`config.mk`:
```
export PLATFORM = ihp-sg13g2
export DESIGN_NAME = cp0_register_file
export DESIGN_NICKNAME = d
export VERILOG_FILES = /design/src/rtl/cp0_params.sv /design/src/rtl/cp0_timer.sv /design/src/rtl/cp0_register_file.sv
export SDC_FILE = /design/constraint.sdc
export NUM_CORES = 1
export LEC_CHECK = 0
export BUFFER_PORTS_ARGS = -buffer_cell sg13g2_buf_2
export CAP_MARGIN = 20
export CORE_MARGIN = 22
export CORE_UTILIZATION = 45
export DETAILED_ROUTE_END_ITERATION = 12
export PLACE_DENSITY = 0.66
export SYNTH_ARGS = -nofsm -noshare
export SYNTH_HDL_FRONTEND = slang
export SYNTH_SLANG_ARGS = --single-unit
```
`constraint.sdc`:
```
create_clock -name clock -period 1.35 [get_ports clock]
set_input_delay 0.0675 -clock clock [delete_from_list [all_inputs] [get_ports clock]]
set_output_delay 0.0675 -clock clock [all_outputs]
set_load 0.02 [all_outputs]
```
`src/rtl/cp0_params.sv`:
```
// Shared CP0 definitions: register map, field layouts, exception codes and the WB-to-CP0 bus.
// Optional TLB register support is enabled with CP0_TLB_REGS_EN.
package cp0_params;

    localparam logic [31:0]  CP0_EXCEPTION_ENTRY = 32'hBFC0_0380;
    localparam int unsigned  HW_INT_WIDTH        = 6;

    localparam logic [4:0] REG_BADVADDR = 5'd8;
    localparam logic [4:0] REG_COUNT    = 5'd9;
    localparam logic [4:0] REG_COMPARE  = 5'd11;
    localparam logic [4:0] REG_STATUS   = 5'd12;
    localparam logic [4:0] REG_CAUSE    = 5'd13;
    localparam logic [4:0] REG_EPC      = 5'd14;
    localparam logic [2:0] SEL_DEFAULT  = 3'd0;

    localparam logic [4:0] EXC_INT  = 5'd0;
    localparam logic [4:0] EXC_TLBL = 5'd2;
    localparam logic [4:0] EXC_TLBS = 5'd3;
    localparam logic [4:0] EXC_ADEL = 5'd4;
    localparam logic [4:0] EXC_ADES = 5'd5;
    localparam logic [4:0] EXC_SYS  = 5'd8;
    localparam logic [4:0] EXC_BP   = 5'd9;
    localparam logic [4:0] EXC_RI   = 5'd10;
    localparam logic [4:0] EXC_OV   = 5'd12;

    typedef struct packed {
        logic [8:0] zero_31_23;
        logic       bev;
        logic [5:0] zero_21_16;
        logic [7:0] im;
        logic [5:0] zero_7_2;
        logic       exl;
        logic       ie;
    } cp0_status_t;

    typedef struct packed {
        logic        bd;
        logic        ti;
        logic [13:0] zero_29_16;
        logic [7:0]  ip;
        logic        zero_7;
        logic [4:0]  exc_code;
        logic [1:0]  zero_1_0;
    } cp0_cause_t;

    typedef struct packed {
        logic [4:0]  address_register;
        logic [2:0]  address_select;
        logic        write_enabled;
        logic [31:0] write_data;
        logic        exception_valid;
        logic        eret_flush;
        logic [4:0]  exception_code;
        logic [31:0] exception_address;
        logic        in_delay_slot;
        logic        is_address_fault;
        logic [31:0] badvaddr_value;
        logic        tlb_read;
        logic        tlb_write;
        logic        tlb_probe;
    } wb_to_cp0_bus_t;

`ifdef CP0_TLB_REGS_EN
    localparam logic [4:0]  REG_INDEX    = 5'd0;
    localparam logic [4:0]  REG_ENTRYLO0 = 5'd2;
    localparam logic [4:0]  REG_ENTRYLO1 = 5'd3;
    localparam logic [4:0]  REG_ENTRYHI  = 5'd10;
    localparam int unsigned TLB_INDEX_W  = 4;

    typedef struct packed {
        logic [31:0] entry_hi;
        logic [31:0] entry_lo0;
        logic [31:0] entry_lo1;
    } tlb_entry_t;

    typedef struct packed {
        logic                   hit;
        logic [TLB_INDEX_W-1:0] index;
    } tlb_probe_t;
`endif

endpackage

```
`src/rtl/cp0_timer.sv`:
```
// Count/Compare timer: Count advances every other cycle, TI latches on Count==Compare.
module cp0_timer
    import cp0_params::*;
(
    input  logic        clock,
    input  logic        reset_n,
    input  logic        count_we,
    input  logic        compare_we,
    input  logic [31:0] write_data,
    output logic [31:0] count_value,
    output logic [31:0] compare_value,
    output logic        timer_int
);

    logic        tick_q, tick_d;
    logic [31:0] count_q, count_d;
    logic [31:0] compare_q, compare_d;
    logic        ti_q, ti_d;

    always_comb begin
        tick_d    = ~tick_q;
        count_d   = tick_q ? count_q + 32'd1 : count_q;
        compare_d = compare_q;
        ti_d      = ti_q;
        if (count_we) count_d = write_data;
        if (count_q == compare_q) ti_d = 1'b1;
        // Compare write acknowledges the timer and wins over a same-cycle match
        if (compare_we) begin
            compare_d = write_data;
            ti_d      = 1'b0;
        end
    end

    always_ff @(posedge clock or negedge reset_n) begin
        if (!reset_n) begin
            tick_q    <= 1'b0;
            count_q   <= '0;
            compare_q <= '0;
            ti_q      <= 1'b0;
        end else begin
            tick_q    <= tick_d;
            count_q   <= count_d;
            compare_q <= compare_d;
            ti_q      <= ti_d;
        end
    end

    assign count_value   = count_q;
    assign compare_value = compare_q;
    assign timer_int     = ti_q;

endmodule

```
`src/rtl/cp0_register_file.sv`:
```
// CP0 register file fed by write-back: mfc0/mtc0, exception/eret state, interrupt request.
// Define CP0_TLB_REGS_EN to add Index/EntryLo0/EntryLo1/EntryHi and the TLB ports.
module cp0_register_file
    import cp0_params::*;
#(
    parameter logic [31:0] EXCEPTION_ENTRY = CP0_EXCEPTION_ENTRY
) (
    input  logic                    clock,
    input  logic                    reset_n,
    input  wb_to_cp0_bus_t          wb_to_cp0_bus,
    input  logic [HW_INT_WIDTH-1:0] external_interrupt,
`ifdef CP0_TLB_REGS_EN
    input  tlb_entry_t              tlb_read_entry,
    input  tlb_probe_t              tlb_probe_result,
    output tlb_entry_t              tlb_write_entry,
`endif
    output logic [31:0]             read_data,
    output logic [31:0]             epc_value,
    output logic [31:0]             exception_target,
    output logic                    interrupt_pending,
    output logic                    status_exl
);

    wb_to_cp0_bus_t bus;
    logic exc_c, eret_c, mtc0_c;
    logic wr_status_c, wr_cause_c, wr_epc_c, wr_count_c, wr_compare_c;

    logic [7:0]              im_q, im_d;
    logic                    exl_q, exl_d, ie_q, ie_d;
    logic                    bd_q, bd_d;
    logic [4:0]              exc_code_q, exc_code_d;
    logic [1:0]              ip_sw_q, ip_sw_d;
    logic [HW_INT_WIDTH-1:0] ip_hw_q, ip_hw_d;
    logic [31:0]             epc_q, epc_d, badvaddr_q, badvaddr_d;
    logic                    int_pend_q, int_pend_d;

    logic [31:0] count_value, compare_value;
    logic        timer_int;
    cp0_status_t status_c;
    cp0_cause_t  cause_c;

    assign bus    = wb_to_cp0_bus;
    assign exc_c  = bus.exception_valid & ~bus.eret_flush;
    assign eret_c = bus.eret_flush;
    // Any exception or eret in the same cycle squashes the mtc0
    assign mtc0_c = bus.write_enabled & ~bus.exception_valid & ~bus.eret_flush
                  & (bus.address_select == SEL_DEFAULT);

    assign wr_status_c  = mtc0_c & (bus.address_register == REG_STATUS);
    assign wr_cause_c   = mtc0_c & (bus.address_register == REG_CAUSE);
    assign wr_epc_c     = mtc0_c & (bus.address_register == REG_EPC);
    assign wr_count_c   = mtc0_c & (bus.address_register == REG_COUNT);
    assign wr_compare_c = mtc0_c & (bus.address_register == REG_COMPARE);

    cp0_timer u_timer (
        .clock         (clock),
        .reset_n       (reset_n),
        .count_we      (wr_count_c),
        .compare_we    (wr_compare_c),
        .write_data    (bus.write_data),
        .count_value   (count_value),
        .compare_value (compare_value),
        .timer_int     (timer_int)
    );

    always_comb begin
        status_c     = '0;
        status_c.bev = 1'b1;
        status_c.im  = im_q;
        status_c.exl = exl_q;
        status_c.ie  = ie_q;
        cause_c          = '0;
        cause_c.bd       = bd_q;
        cause_c.ti       = timer_int;
        cause_c.ip       = {ip_hw_q, ip_sw_q};
        cause_c.exc_code = exc_code_q;
    end

    always_comb begin
        im_d       = im_q;
        exl_d      = exl_q;
        ie_d       = ie_q;
        bd_d       = bd_q;
        exc_code_d = exc_code_q;
        ip_sw_d    = ip_sw_q;
        epc_d      = epc_q;
        badvaddr_d = badvaddr_q;
        ip_hw_d    = external_interrupt | {timer_int, {(HW_INT_WIDTH-1){1'b0}}};
        int_pend_d = ie_q & ~exl_q & |(cause_c.ip & im_q);
        if (wr_status_c) begin
            im_d  = bus.write_data[15:8];
            exl_d = bus.write_data[1];
            ie_d  = bus.write_data[0];
        end
        if (wr_cause_c) ip_sw_d = bus.write_data[9:8];
        if (wr_epc_c)   epc_d   = bus.write_data;
        if (exc_c) begin
            exl_d      = 1'b1;
            exc_code_d = bus.exception_code;
            // Nested exceptions keep the original return point
            if (!exl_q) begin
                epc_d = bus.in_delay_slot ? bus.exception_address - 32'd4 : bus.exception_address;
                bd_d  = bus.in_delay_slot;
            end
            if (bus.is_address_fault) badvaddr_d = bus.badvaddr_value;
        end
        if (eret_c) exl_d = 1'b0;
    end

    always_ff @(posedge clock or negedge reset_n) begin
        if (!reset_n) begin
            im_q       <= '0;
            exl_q      <= 1'b0;
            ie_q       <= 1'b0;
            bd_q       <= 1'b0;
            exc_code_q <= '0;
            ip_sw_q    <= '0;
            ip_hw_q    <= '0;
            epc_q      <= '0;
            badvaddr_q <= '0;
            int_pend_q <= 1'b0;
        end else begin
            im_q       <= im_d;
            exl_q      <= exl_d;
            ie_q       <= ie_d;
            bd_q       <= bd_d;
            exc_code_q <= exc_code_d;
            ip_sw_q    <= ip_sw_d;
            ip_hw_q    <= ip_hw_d;
            epc_q      <= epc_d;
            badvaddr_q <= badvaddr_d;
            int_pend_q <= int_pend_d;
        end
    end

`ifdef CP0_TLB_REGS_EN
    logic [31:0] index_q, index_d, entry_hi_q, entry_hi_d;
    logic [31:0] entry_lo0_q, entry_lo0_d, entry_lo1_q, entry_lo1_d;

    always_comb begin
        index_d     = index_q;
        entry_hi_d  = entry_hi_q;
        entry_lo0_d = entry_lo0_q;
        entry_lo1_d = entry_lo1_q;
        if (mtc0_c) begin
            case (bus.address_register)
                REG_INDEX:    index_d     = {index_q[31], 31'(bus.write_data[TLB_INDEX_W-1:0])};
                REG_ENTRYHI:  entry_hi_d  = bus.write_data;
                REG_ENTRYLO0: entry_lo0_d = bus.write_data;
                REG_ENTRYLO1: entry_lo1_d = bus.write_data;
                default: ;
            endcase
        end
        if (bus.tlb_probe) index_d = {~tlb_probe_result.hit, 31'(tlb_probe_result.index)};
        if (bus.tlb_read) begin
            entry_hi_d  = tlb_read_entry.entry_hi;
            entry_lo0_d = tlb_read_entry.entry_lo0;
            entry_lo1_d = tlb_read_entry.entry_lo1;
        end
        if (exc_c && (bus.exception_code == EXC_TLBL || bus.exception_code == EXC_TLBS))
            entry_hi_d[31:13] = bus.badvaddr_value[31:13];
    end

    always_ff @(posedge clock or negedge reset_n) begin
        if (!reset_n) begin
            index_q     <= '0;
            entry_hi_q  <= '0;
            entry_lo0_q <= '0;
            entry_lo1_q <= '0;
        end else begin
            index_q     <= index_d;
            entry_hi_q  <= entry_hi_d;
            entry_lo0_q <= entry_lo0_d;
            entry_lo1_q <= entry_lo1_d;
        end
    end

    assign tlb_write_entry = bus.tlb_write ? {entry_hi_q, entry_lo0_q, entry_lo1_q} : '0;
`else
    logic unused_tlb_strobes;
    assign unused_tlb_strobes = ^{bus.tlb_read, bus.tlb_write, bus.tlb_probe};
`endif

    // mfc0 read port: combinational, pre-edge values
    always_comb begin
        read_data = '0;
        if (bus.address_select == SEL_DEFAULT) begin
            case (bus.address_register)
                REG_BADVADDR: read_data = badvaddr_q;
                REG_COUNT:    read_data = count_value;
                REG_COMPARE:  read_data = compare_value;
                REG_STATUS:   read_data = status_c;
                REG_CAUSE:    read_data = cause_c;
                REG_EPC:      read_data = epc_q;
`ifdef CP0_TLB_REGS_EN
                REG_INDEX:    read_data = index_q;
                REG_ENTRYLO0: read_data = entry_lo0_q;
                REG_ENTRYLO1: read_data = entry_lo1_q;
                REG_ENTRYHI:  read_data = entry_hi_q;
`endif
                default:      read_data = '0;
            endcase
        end
    end

    assign epc_value         = epc_q;
    assign exception_target  = EXCEPTION_ENTRY;
    assign interrupt_pending = int_pend_q;
    assign status_exl        = exl_q;

endmodule

```
Word-level counts from Yosys, hierarchy flattened

Cells that the tools add are included.

Flip-flop bits (word level): 155
Input port bits: 125
Output and inout port bits: 98
Logic and storage cells: 60

Add/sub/neg operators: 2
Eq/ne operators: 7
Muxes and demuxes: 13
Bitwise logic cells: 17
Reduce and logical (&&, ||, !) cells: 7

Operators with widths:

| operator                | count |
|---|---|
| $mux W32                | 7 |
| $pmux W32 S6            | 1 |
| $add A32 B1 Y32 const B | 1 |
| $eq A32 B32 Y1          | 1 |
| $sub A32 B3 Y32 const B | 1 |
| $eq A5 B4 Y1 const B    | 6 |
| $and A1 B1 Y1           | 11 |
| $and A8 B8 Y8           | 1 |
| $reduce_or A8 Y1        | 1 |
| $or A6 B6 Y6            | 1 |
| $mux W1                 | 5 |
| $not A1 Y1              | 4 |
| $reduce_and A2 Y1       | 2 |
| $reduce_bool A2 Y1      | 2 |
| $logic_not A3 Y1        | 1 |
| $reduce_bool A3 Y1      | 1 |

Logic depth before layout (Yosys ltp)

Gate-level depths: netlist (run 1).

Depth after elaboration: 8
Mapped depth: 9
Mapped depth without buffers: 5

Hierarchy

A second synthesis (run 1) with hierarchy kept.

Cells, all modules: 812
Area total of the unflattened synthesis: 15547.0 um^2

By module, submodules not included:

| module            | times used | cells an instance | area each (um^2) |
|---|---|---|---|
| cp0_register_file | 1          | 509               | 9528.6 |
| cp0_timer         | 1          | 303               | 6018.4 |

Least setup slack after synthesis (run 1)

No wires, ideal clock.

Path kind: flip-flop to flip-flop
Start point: register u_timer.count_q[18] (netlist: u_timer.count_value[18])
End point: register u_timer.count_q[29] (netlist: u_timer.count_value[29])
Library setup time: 128 ps
Arrival time: 1062 ps
Setup slack: 159 ps
Cell stages (with the launch flop): 8
Path buffers: 2
Clock period less this slack: 1191 ps
Cell sequence: dfrbpq_1 buf_8 nand4_1 or4_1 buf_2 nor3_1 xnor2_1 a21oi_1

Longest elaborated chain between the ends: 3

Ends and longest elaborated chain:

| element                | RTL line        | RTL |
|---|---|---|
| start, declared        | cp0_timer.sv:16 | `logic [31:0] count_q, count_d;` |
| start signal, assigned | cp0_timer.sv:42 | `count_q <= count_d;` |
| $add A32 B1 Y32        | cp0_timer.sv:22 | `count_d = tick_q ? count_q + 32'd1 : count_q;` |
| $mux W32               | cp0_timer.sv:22 |  |
| $mux W32               | cp0_timer.sv:25 | `if (count_we) count_d = write_data;` |

No other way between the ends. The select of a mux whose other input is x is not followed.
A chain may end at the register's enable or synchronous reset.

Final worst setup path (run 1)

Start point: input port wb_to_cp0_bus[44] (netlist bit)
End point: register epc_q[31] (netlist: epc_value[31])

Longest elaborated chain between the ends: 4

Ends and longest elaborated chain:

| element              | RTL line                 | RTL |
|---|---|---|
| start, declared      | cp0_register_file.sv:10  | `input wb_to_cp0_bus_t wb_to_cp0_bus,` |
| $sub A32 B3 Y32      | cp0_register_file.sv:102 | `epc_d = bus.in_delay_slot ? bus.exception_address - 32'd4 : bus.exception_address;` |
| $mux W32             | cp0_register_file.sv:102 |  |
| $mux W32             | cp0_register_file.sv:101 | `if (!exl_q) begin` |
| $mux W32             | cp0_register_file.sv:97  | `if (exc_c) begin` |
| named net epc_d[31]  | cp0_register_file.sv:34  | `logic [31:0] epc_q, epc_d, badvaddr_q, badvaddr_d;` |
| end signal, assigned | cp0_register_file.sv:130 | `epc_q <= epc_d;` |
| end, declared        | cp0_register_file.sv:34  |  |

The timed path passes the listed nets, and every way through them passes these cells.

==> results.toml, run 1 <==
[critical_path]
end_kind = "flip-flop"
path_common_cell = "buf_2"
crit_slowest_cell = "dlygate4sd3_1"
critPathKind = "in -> reg"
rrSetupSlack_ns = 0.10
cp-start-kind = "input port"
cp-endpoint = "epc_value[31]$_DFF_PN0_"
cpPeakStageDelay_ns = 0.36
path_max_fanout = 8
r2r_start = "u_timer.count_value[8]$_DFFE_PN0P_"
worstPathCellList = "dlygate4sd3_1, buf_2, nor4_2, buf_2, nand4_1, buf_4, nor4_1, xor2_1, mux2_1"
rr_worst_depth = 7
required_ns = 1.60
rr_endpoint = "u_timer.count_value[15]$_DFFE_PN0P_"
crit_arrival_ns = 1.58
crit_start = "wb_to_cp0_bus[44]"

[synth]
yosys-top-cells-area = "dfrbpq_1, mux2_1, a22oi_1"
synth_area_um2 = 15900
ys_ff_latch = 155
post-synth-top-area-cell = "dfrbpq_1"
synth_cells = 859
ys_warn_count = 1
yosysTopAreaCellShare_pct = 47.9
syn_area_per_cell_um2 = 18.5
yosysUniqueCellTypes = 34
ys_seq_area_share_pct = 47.9

[detailed_routing]
dr.pass1.iters = 5
ant_nets = 0
dr_total_vias = 8018
post_drt_via_cell_ratio = 6.29
drt-initial-drc-count = 464
wirelength_um = 43500
drc = 0
routedWlPerCell_um = 34.1

[global_routing]
overflow = 0
grt_max_degree = 17
grt_use_total_pct = 10.7
antenna_found_initial = 0
grt_pass1_wl_um = 63800
grt_pass1_vias = 8290

[final_layout]
drive_gt1_share_pct = 23.9
final_area_um2 = 21400
mostFrequentLayoutCell = "buf_2"
ff_latch_area_um2 = 7590
nFillCells = 1710
num-nets-final = 1396
num_antenna_cells = 0
final_cell_mix = "buf_2, dfrbpq_1, mux2_1"
multi_input_area_um2 = 7190
area_growth_syn_to_layout_pct = 34.7

[floorplanning]
initial_core_util_pct = 45.7
taps = 0
rows = 49
dieWidth_um = 232
die_h_um = 232
io_pins = 223
die-area_um2 = 53700
core_um2 = 34700

[run_status]
outcome = "complete, but fails checks"
violations = "fanout limit"

[job]
maxCapViolations = 0

[worst_hold_path]
whs_path_depth = 4
hp-class = "in -> reg"

[timing]
drv_fanout = 1
relSlewSlack_pct = 89.1
fin_crit_sh_pct = 98.1
slew_violations = 0
fmax_ghz = 0.755
finalSetupViolCount = 0
skew_ns = 0.0106
worst_slew_pin_slew_ns = 0.274
setup_slack_ns = 0.0262
finalHoldViolCount = 0
period_minus_slack_ns = 1.32

[pwr]
ir_drop_v = 0.0179
p_leak_nw = 1010
power.density_nw_per_um2 = 646

[clock_tree]
cts_root_buf = "buf_8"
insertion_delay_ns = 0.38
cts_buffer_depth = 3
htreeDepth = 5
cts.sinks = 155
cts_tree = "built"
clk_pin_slew_ns = 0.03
cts_made_buffers = 49

[placement]
placed_cell_area_um2 = 18100
gp_congestion = 0.554
portBuffers = 187
place_ws_ns = -0.0361
dp_hpwl_um = 34600
==> synth_stat cells <==
cell	number
nor3_1	20
nand3b_1	4
nand4_1	23
nand2_1	20
or4_1	3
and2_1	8
a21o_1	1
and4_1	4
nor2_1	43
nor4_1	12
mux2_1	123
and3_1	1
a22oi_1	76
inv_1	14
nor4_2	10
tiehi	1
nand2b_1	8
buf_8	4
xnor2_1	56
a21oi_1	61
nor2b_1	15
nand3_1	21
a221oi_1	9
buf_2	25
xor2_1	32
tielo	1
or2_1	7
dfrbpq_1	155
nor2b_2	1
buf_1	73
buf_4	10
o21ai_1	13
nor3_2	2
or3_1	3
==> flip-flops by register name, summed over array words and instances, names as in the netlist <==
| register | flops |
|---|---|
| u_timer.compare_value | 32 |
| ip_hw_q | 6 |
| exc_code_q | 5 |
| im_q | 8 |
| u_timer.count_value | 32 |
| ip_sw_q | 2 |
| bd_q | 1 |
| epc_value | 32 |
| badvaddr_q | 32 |
| status_exl | 1 |
| u_timer.tick_q | 1 |
| interrupt_pending | 1 |
| u_timer.timer_int | 1 |
| ie_q | 1 |
==> repair_timing <==
item                                    4_1_cts  5_1_grt
hold buffers                                103        0
gates resized for setup                       0        3
endpoints found under the setup margin        0       12
endpoints found under the hold margin       149        0
setup buffers                                 0        4
==> critical path, delay by kind of cell <==
kind / cells / cell delay [ns]
buf+inv: 4 / 0.73
simple gates: 3 / 0.47
xor+xnor: 1 / 0.18
mux: 1 / 0.12
==> where the power goes <==
group / switching [W] / internal, W / total, W
registers: 0.000260 / 0.00682 / 0.00708
clock network: 0.00156 / 0.00352 / 0.00508
logic: 0.000784 / 0.000843 / 0.00163
total: 0.00260 / 0.0112 / 0.0138
==> per-layer routing <==
layer / vias up / routed length, um / track usage [%]
Metal5: - / 21 / 0
Metal4: 6 / 1590 / 0.138
Metal3: 253 / 19800 / 17.4
Metal2: 3792 / 22000 / 26.0
Metal1: 3967 / - / -
==> stage by stage <==
stage | TNS, ns | total power (W) | utilization (%) | cells | hold slack, ns
CTS | 0 | 0.0138 | 61.4 | 1270 | 0.00419
floorplan | 0 | 0.00789 | - | 889 | 0.0997
finish | 0 | 0.0138 | 61.6 | 1274 | 0.0315
detailed placement | -0.0639 | 0.00853 | 52.2 | 1113 | 0.159
global placement | -0.0232 | 0.00851 | 52.2 | 1113 | 0.159
global route | -0.0163 | 0.0142 | 61.6 | 1274 | 0.0123
==> area by class of cell <==
type | instances | area share [%]
Tie cell | 32 | 1.09
Inverter | 14 | 0.357
Clock inverter | 5 | 0.127
Clock buffer | 49 | 7.04
Sequential cell | 155 | 35.6
Timing Repair Buffer | 443 | 22.2
Multi-Input combinational cell | 576 | 33.7
==> worst min path at each step <==
stage | slack (ns) | startpoint | to
final | 0.03 | wb_to_cp0_bus[57] | epc_value[22]$_DFF_PN0_
after global routing | 0.01 | wb_to_cp0_bus[40] | epc_value[3]$_DFF_PN0_
after CTS | 0.004 | wb_to_cp0_bus[51] | epc_value[14]$_DFF_PN0_
after detailed placement | 0.16 | external_interrupt[1] | ip_hw_q[1]$_DFF_PN0_
after global placement | 0.16 | external_interrupt[0] | ip_hw_q[0]$_DFF_PN0_
after floorplan | 0.1 | external_interrupt[0] | ip_hw_q[0]$_DFF_PN0_
==> cell families (layout without fill, tap and decap cells) <==
logic type,count (synthesis),after routing,share of synthesized area [%]
compound gates,160,160,10.3
mux,123,123,14.1
xor+xnor,88,88,8.06
simple gates,205,205,12.8
flops,155,155,47.9
buf+inv,126,511,6.77
other cells,2,32,0.0916
No activity file was read; power rests on OpenSTA's default activity.
==> inputs of run 2 (changes only) <==
==> constraint.sdc (replaced) <==
create_clock -name clock -period 1.35 [get_ports clock]
set_input_delay 0.0675 -clock clock [delete_from_list [all_inputs] [get_ports clock]]
set_output_delay 0.0675 -clock clock [all_outputs]
set_load 0.1 [all_outputs]
==> run 2 against run 1 <==
Effect of this change:
- the flow still finishes with violations (fanout limit)
- combinational power is 44% higher
- global-route usage grew 0.24 points
- first-iteration DRC count down 5.0%
- clock power is essentially flat
- die area is the same
- final area up 6.6%
- non-clock buffer count stayed put
- highest routed layer unchanged
- power grew 5.3%
- utilization up 4.0 points
- critical path depth did not move
==> results.toml, run 2 (synthesis results as in run 1) <==
[run_status]
outcome = "complete, but fails checks"
violations = "fanout limit"

[detailed_routing]
wirelength_um = 44500
dr.pass1.iters = 5
drc = 0
drt-initial-drc-count = 441
dr_total_vias = 7952
ant_nets = 0
routedWlPerCell_um = 34.9
post_drt_via_cell_ratio = 6.24

[timing]
drv_fanout = 1
fin_tns_setup_ns = 0
setup_slack_ns = 0.0573
relSlewSlack_pct = 88.7
slew_violations = 0
finalHoldViolCount = 0
rsz0062_at_grt = "true"
fin_crit_sh_pct = 95.8
period_minus_slack_ns = 1.29
worst_slew_pin_slew_ns = 0.284
fin_hold_ws_ns = 0.0206
skew_ns = 0.0166
finalSetupViolCount = 0
fmax_ghz = 0.774

[final_layout]
ff_latch_area_um2 = 7600
area_growth_syn_to_layout_pct = 43.5
nFillCells = 1558
final_cell_mix = "buf_2, dfrbpq_1, mux2_1"
num-nets-final = 1396
multi_input_area_um2 = 7380
num_antenna_cells = 0
utilization_pct = 65.6
mostFrequentLayoutCell = "buf_2"
drive_gt1_share_pct = 27.4

[floorplanning]
initial_core_util_pct = 45.7
io_pins = 223
core_um2 = 34700
rows = 49
die-area_um2 = 53700
die_h_um = 232
taps = 0
dieWidth_um = 232

[placement]
gp_congestion = 0.559
portBuffers = 187
dp_hpwl_um = 35000
place_ws_ns = 0.00332

[pwr]
ir_drop_v = 0.0177
p_leak_nw = 981
finalPower_w = 0.0145
power.density_nw_per_um2 = 638

[critical_path]
critPathKind = "in -> reg"
crit_arrival_ns = 1.55
worstPathCellList = "dlygate4sd3_1, buf_2, nor4_2, nand3_1, buf_4, buf_1, nor4_2, xor2_1, mux2_1"
path_max_fanout = 7
required_ns = 1.61
crit_slowest_cell = "dlygate4sd3_1"
rr_endpoint = "u_timer.count_value[31]$_DFFE_PN0P_"
rr_worst_depth = 7
cp-endpoint = "epc_value[28]$_DFF_PN0_"
path_common_cell = "nor4_2"
rrSetupSlack_ns = 0.06
cpPeakStageDelay_ns = 0.37
cp-start-kind = "input port"
end_kind = "flip-flop"
crit_start = "wb_to_cp0_bus[49]"
r2r_start = "u_timer.tick_q$_DFF_PN0_"

[global_routing]
grt_use_total_pct = 10.9
antenna_found_initial = 0
grt_max_degree = 17
grt_pass1_wl_um = 65300
grt_pass1_vias = 8377
overflow = 0

[worst_hold_path]
hp-class = "in -> reg"

[clock_tree]
htreeDepth = 5
cts_buffer_depth = 3
cts_tree = "built"
cts_root_buf = "buf_8"
cts_made_buffers = 49
insertion_delay_ns = 0.38
clk_pin_slew_ns = 0.03
cts.sinks = 155

[job]
maxCapViolations = 0
-- run 2: critical path, delay by kind of cell --
kind,cells,cell delay [ns]
buf+inv,4,0.74
xor+xnor,1,0.15
simple gates,3,0.46
mux,1,0.11
-- run 2: metal layers --
| layer | vias up | wire length [um] | GRT usage (%) |
|---|---|---|---|
| Metal4 | 3 | 1590 | 0.398 |
| Metal2 | 3758 | 22500 | 26.1 |
| Metal5 | - | 21 | 0 |
| Metal1 | 3967 | - | - |
| Metal3 | 224 | 20400 | 18.0 |
-- run 2: final cells by class --
class / instances / area share, %
multi-input combinational: 576 / 32.5
tie: 32 / 1.02
sequential: 155 / 33.4
timing repair buffer: 443 / 26.1
inverter: 14 / 0.335
clock inverter: 5 / 0.120
clock buffer: 49 / 6.61
-- run 2: per-stage QoR --
step	cell area (um^2)	instances
after CTS	22700	1271
after global routing	22800	1274
after detailed placement	19400	1113
final	22800	1274
after floorplan	16200	889
after global placement	19400	1113
-- run 2: how the worst min path moves through the flow --
| stage | cells after the start | slack [ns] | start | to |
|---|---|---|---|---|
| floorplan | 0 | 0.1 | external_interrupt[0] | ip_hw_q[0]$_DFF_PN0_ |
| global placement | 1 | 0.16 | external_interrupt[2] | ip_hw_q[2]$_DFF_PN0_ |
| detailed placement | 1 | 0.16 | external_interrupt[4] | ip_hw_q[4]$_DFF_PN0_ |
| CTS | 3 | 0.004 | wb_to_cp0_bus[67] | epc_value[30]$_DFF_PN0_ |
| global route | 3 | 0.004 | wb_to_cp0_bus[67] | epc_value[30]$_DFF_PN0_ |
| finish | 3 | 0.02 | wb_to_cp0_bus[67] | epc_value[30]$_DFF_PN0_ |
-- run 2: where the power goes --
part / internal, W / switching, W
clock: 0.00352 / 0.00157
sequential: 0.00682 / 0.000259
combinational: 0.000884 / 0.00147
-- run 2: what timing repair did --
item	4_1_cts	5_1_grt
setup buffers	0	2
hold endpoints to repair	149	1
endpoints found under the setup margin	0	29
resized for setup	0	11
hold buffers	104	1
==> inputs of run 3 (changes only) <==
--- a/config.mk
+++ b/config.mk
@@ -5,6 +5,7 @@
 export SDC_FILE = /design/constraint.sdc
 export NUM_CORES = 1
 export LEC_CHECK = 0
+export ABC_AREA = 1
 export BUFFER_PORTS_ARGS = -buffer_cell sg13g2_buf_2
 export CAP_MARGIN = 20
 export CORE_MARGIN = 22
@@ -14,3 +15,4 @@
 export SYNTH_ARGS = -nofsm -noshare
 export SYNTH_HDL_FRONTEND = slang
 export SYNTH_SLANG_ARGS = --single-unit
+export TNS_END_PERCENT = 100
==> run 3 against run 2 <==
Effect of this change:
- global-route usage increased by 1.9 points
- critical endpoint is now u_timer.count_value[12]$_DFFE_PN0P_
- largest cell class unchanged
- the run ends with fanout limit, setup timing unresolved
- register-to-register slack got worse by 1.1 ns
- first-iteration DRC count grew 39%
==> results.toml, run 3 <==
[run_status]
outcome = "complete, but fails checks"
violations = "fanout limit, setup timing"

[placement]
placed_cells = 1338
portBuffers = 187
gp_congestion = 0.555
place_ws_ns = -0.971
dp_hpwl_um = 37300

[synth]
ys_warn_count = 1
ys_seq_area_share_pct = 48.9
synth_commonest_cells = "dfrbpq_1, nand2_1, a22oi_1"
syn_area_per_cell_um2 = 15.6
synth_most_common_cell = "dfrbpq_1"
yosysUniqueCellTypes = 34
ys_ff_latch = 155
synth_area_um2 = 15500
synth_cells = 994
post-synth-top-area-cell = "dfrbpq_1"
yosysTopAreaCellShare_pct = 48.9
synth_ff_type = "dfrbpq_1"
yosys-top-cells-area = "dfrbpq_1, a22oi_1, mux2_1"

[critical_path]
rrSetupSlack_ns = -1.05
path_max_fanout = 2
r2r_start = "u_timer.count_value[1]$_DFFE_PN0P_"
crit_arrival_ns = 2.63
rr_endpoint = "u_timer.count_value[12]$_DFFE_PN0P_"
required_ns = 1.58
rr_worst_depth = 24
critPathKind = "reg -> reg"
cp-endpoint = "u_timer.count_value[12]$_DFFE_PN0P_"
end_kind = "flip-flop"
cp-start-kind = "flip-flop"
crit_start = "u_timer.count_value[1]$_DFFE_PN0P_"

[pwr]
power.density_nw_per_um2 = 617
p_leak_nw = 835
finalPower_w = 0.0148
ir_drop_v = 0.0149

[floorplanning]
die_h_um = 230
dieWidth_um = 230
core_um2 = 33600
die-area_um2 = 52800
rows = 48
taps = 0
initial_core_util_pct = 46.2
io_pins = 223

[final_layout]
num-nets-final = 1677
mostFrequentLayoutCell = "buf_2"
final_cell_mix = "buf_2, buf_1, dfrbpq_1"
stdcell_count = 1555
drive_gt1_share_pct = 28.0
utilization_pct = 71.5
nFillCells = 1501
num_antenna_cells = 0
area_growth_syn_to_layout_pct = 54.8

[timing]
finalHoldViolCount = 0
rsz0062_at_grt = "true"
relSlewSlack_pct = 88.5
drv_fanout = 1
fmax_ghz = 0.417
skew_ns = 0.00514
fin_hold_ws_ns = 0.0327
setup_slack_ns = -1.05
period_minus_slack_ns = 2.40
finalSetupViolCount = 36
fin_crit_sh_pct = 177
worst_slew_pin_slew_ns = 0.289
slew_violations = 0

[clock_tree]
cts_tree = "built"
clk_pin_slew_ns = 0.03
insertion_delay_ns = 0.37
cts_buffer_depth = 3
cts_made_buffers = 49
htreeDepth = 5
cts.sinks = 155
cts_root_buf = "buf_8"

[detailed_routing]
drc = 0
dr_total_vias = 9544
post_drt_via_cell_ratio = 6.14
ant_nets = 0
drt-initial-drc-count = 614
dr.pass1.iters = 4
wirelength_um = 50100
routedWlPerCell_um = 32.2

[worst_hold_path]
hp-class = "in -> reg"

[job]
maxCapViolations = 0

[global_routing]
grt_pass1_vias = 9959
overflow = 0
grt_use_total_pct = 12.8
grt_max_degree = 17
antenna_found_initial = 0
grt_pass1_wl_um = 75000
==> run 3: cell count changes after synthesis, sizes merged, moves of 10 or more <==
cell,previous run,this run
a21oi,61,71
a22oi,76,105
buf,112,93
inv,14,94
mux2,123,49
nand2,20,120
nand3,21,34
nand4,23,10
nor2,43,67
nor2b,16,4
nor4,22,9
o21ai,13,76
xnor2,56,22
xor2,32,22
==> run 3: metrics by stage <==
step,area (um^2),setup TNS (ns)
6_report,24100,-21.49
5_1_grt,24100,-25.42
4_1_cts,24200,-20.61
3_5_place_dp,20100,-20.91
3_3_place_gp,20100,-18.38
2_1_floorplan,16000,-17.02
==> run 3: worst min-delay path by stage <==
stage / startpoint / end / slack (ns) / depth (start not counted)
global placement: external_interrupt[3] / ip_hw_q[3]$_DFF_PN0_ / 0.16 / 1
detailed placement: external_interrupt[2] / ip_hw_q[2]$_DFF_PN0_ / 0.16 / 1
finish: wb_to_cp0_bus[56] / epc_value[19]$_DFF_PN0_ / 0.03 / 5
floorplan: external_interrupt[0] / ip_hw_q[0]$_DFF_PN0_ / 0.1 / 0
CTS: wb_to_cp0_bus[56] / epc_value[19]$_DFF_PN0_ / 0.01 / 5
global route: wb_to_cp0_bus[56] / epc_value[19]$_DFF_PN0_ / 0.04 / 5
==> run 3: per-layer routing <==
| metal | routed length, um | vias up | part of all wire, % | track usage, % |
|---|---|---|---|---|
| Metal1 | - | 4636 | - | - |
| Metal5 | 0 | - | 0 | 0 |
| Metal4 | 3020 | 0 | 6.0 | 1.47 |
| Metal2 | 24900 | 4513 | 50 | 31.2 |
| Metal3 | 22200 | 395 | 44 | 19.8 |
==> run 3: kinds of logic (layout without fill, tap and decap cells) <==
| kind of cell | Yosys count | after routing | share of synthesized area (%) |
|---|---|---|---|
| other cells | 2 | 32 | 0.0934 |
| flops | 155 | 155 | 48.9 |
| compound gates | 268 | 268 | 17.4 |
| buf+inv | 187 | 718 | 8.28 |
| mux | 49 | 49 | 5.72 |
| xor+xnor | 44 | 44 | 4.11 |
| simple gates | 289 | 289 | 15.5 |
==> run 3: power by group <==
group	internal [W]	switching [W]	total, W
Sequential	0.00687	0.000278	0.00715
Clock	0.00352	0.00161	0.00513
Combinational	0.000885	0.00167	0.00256
Total	0.0113	0.00356	0.0148
==> run 3: layout make-up <==
cell class / count / area, um^2 / share of cell area, %
Sequential cell: 155 / 7600 / 31.6
Inverter: 94 / 535 / 2.23
Tie cell: 32 / 232 / 0.966
Clock buffer: 49 / 1500 / 6.25
Timing Repair Buffer: 570 / 7140 / 29.7
Clock inverter: 5 / 27.2 / 0.113
Multi-Input combinational cell: 650 / 7020 / 29.2
==> run 3: worst max-delay path, cell delays in order, from the launching register on <==
cell and delay [ns]:
dfrbpq_2 0.19, nand2_2 0.07, nor3_2 0.09, nand4_1 0.13, buf_2 0.12, nor3_2 0.10
nand4_1 0.20, buf_1 0.11, buf_1 0.07, buf_1 0.08, buf_1 0.08, buf_1 0.07
buf_1 0.07, buf_1 0.07, buf_1 0.06, buf_1 0.07, buf_1 0.07, buf_1 0.06
buf_1 0.06, buf_1 0.07, buf_1 0.07, buf_1 0.06, buf_2 0.08, xnor2_1 0.10
o21ai_1 0.12
==> run 3: what timing repair did <==
item                                    4_1_cts  5_1_grt
setup buffers                               127       50
cloned                                        0        0
hold buffers                                100        0
endpoints found under the setup margin       44       77
pin swaps                                    19       31
gates resized for setup                      26       61
hold endpoints to repair                    155        0
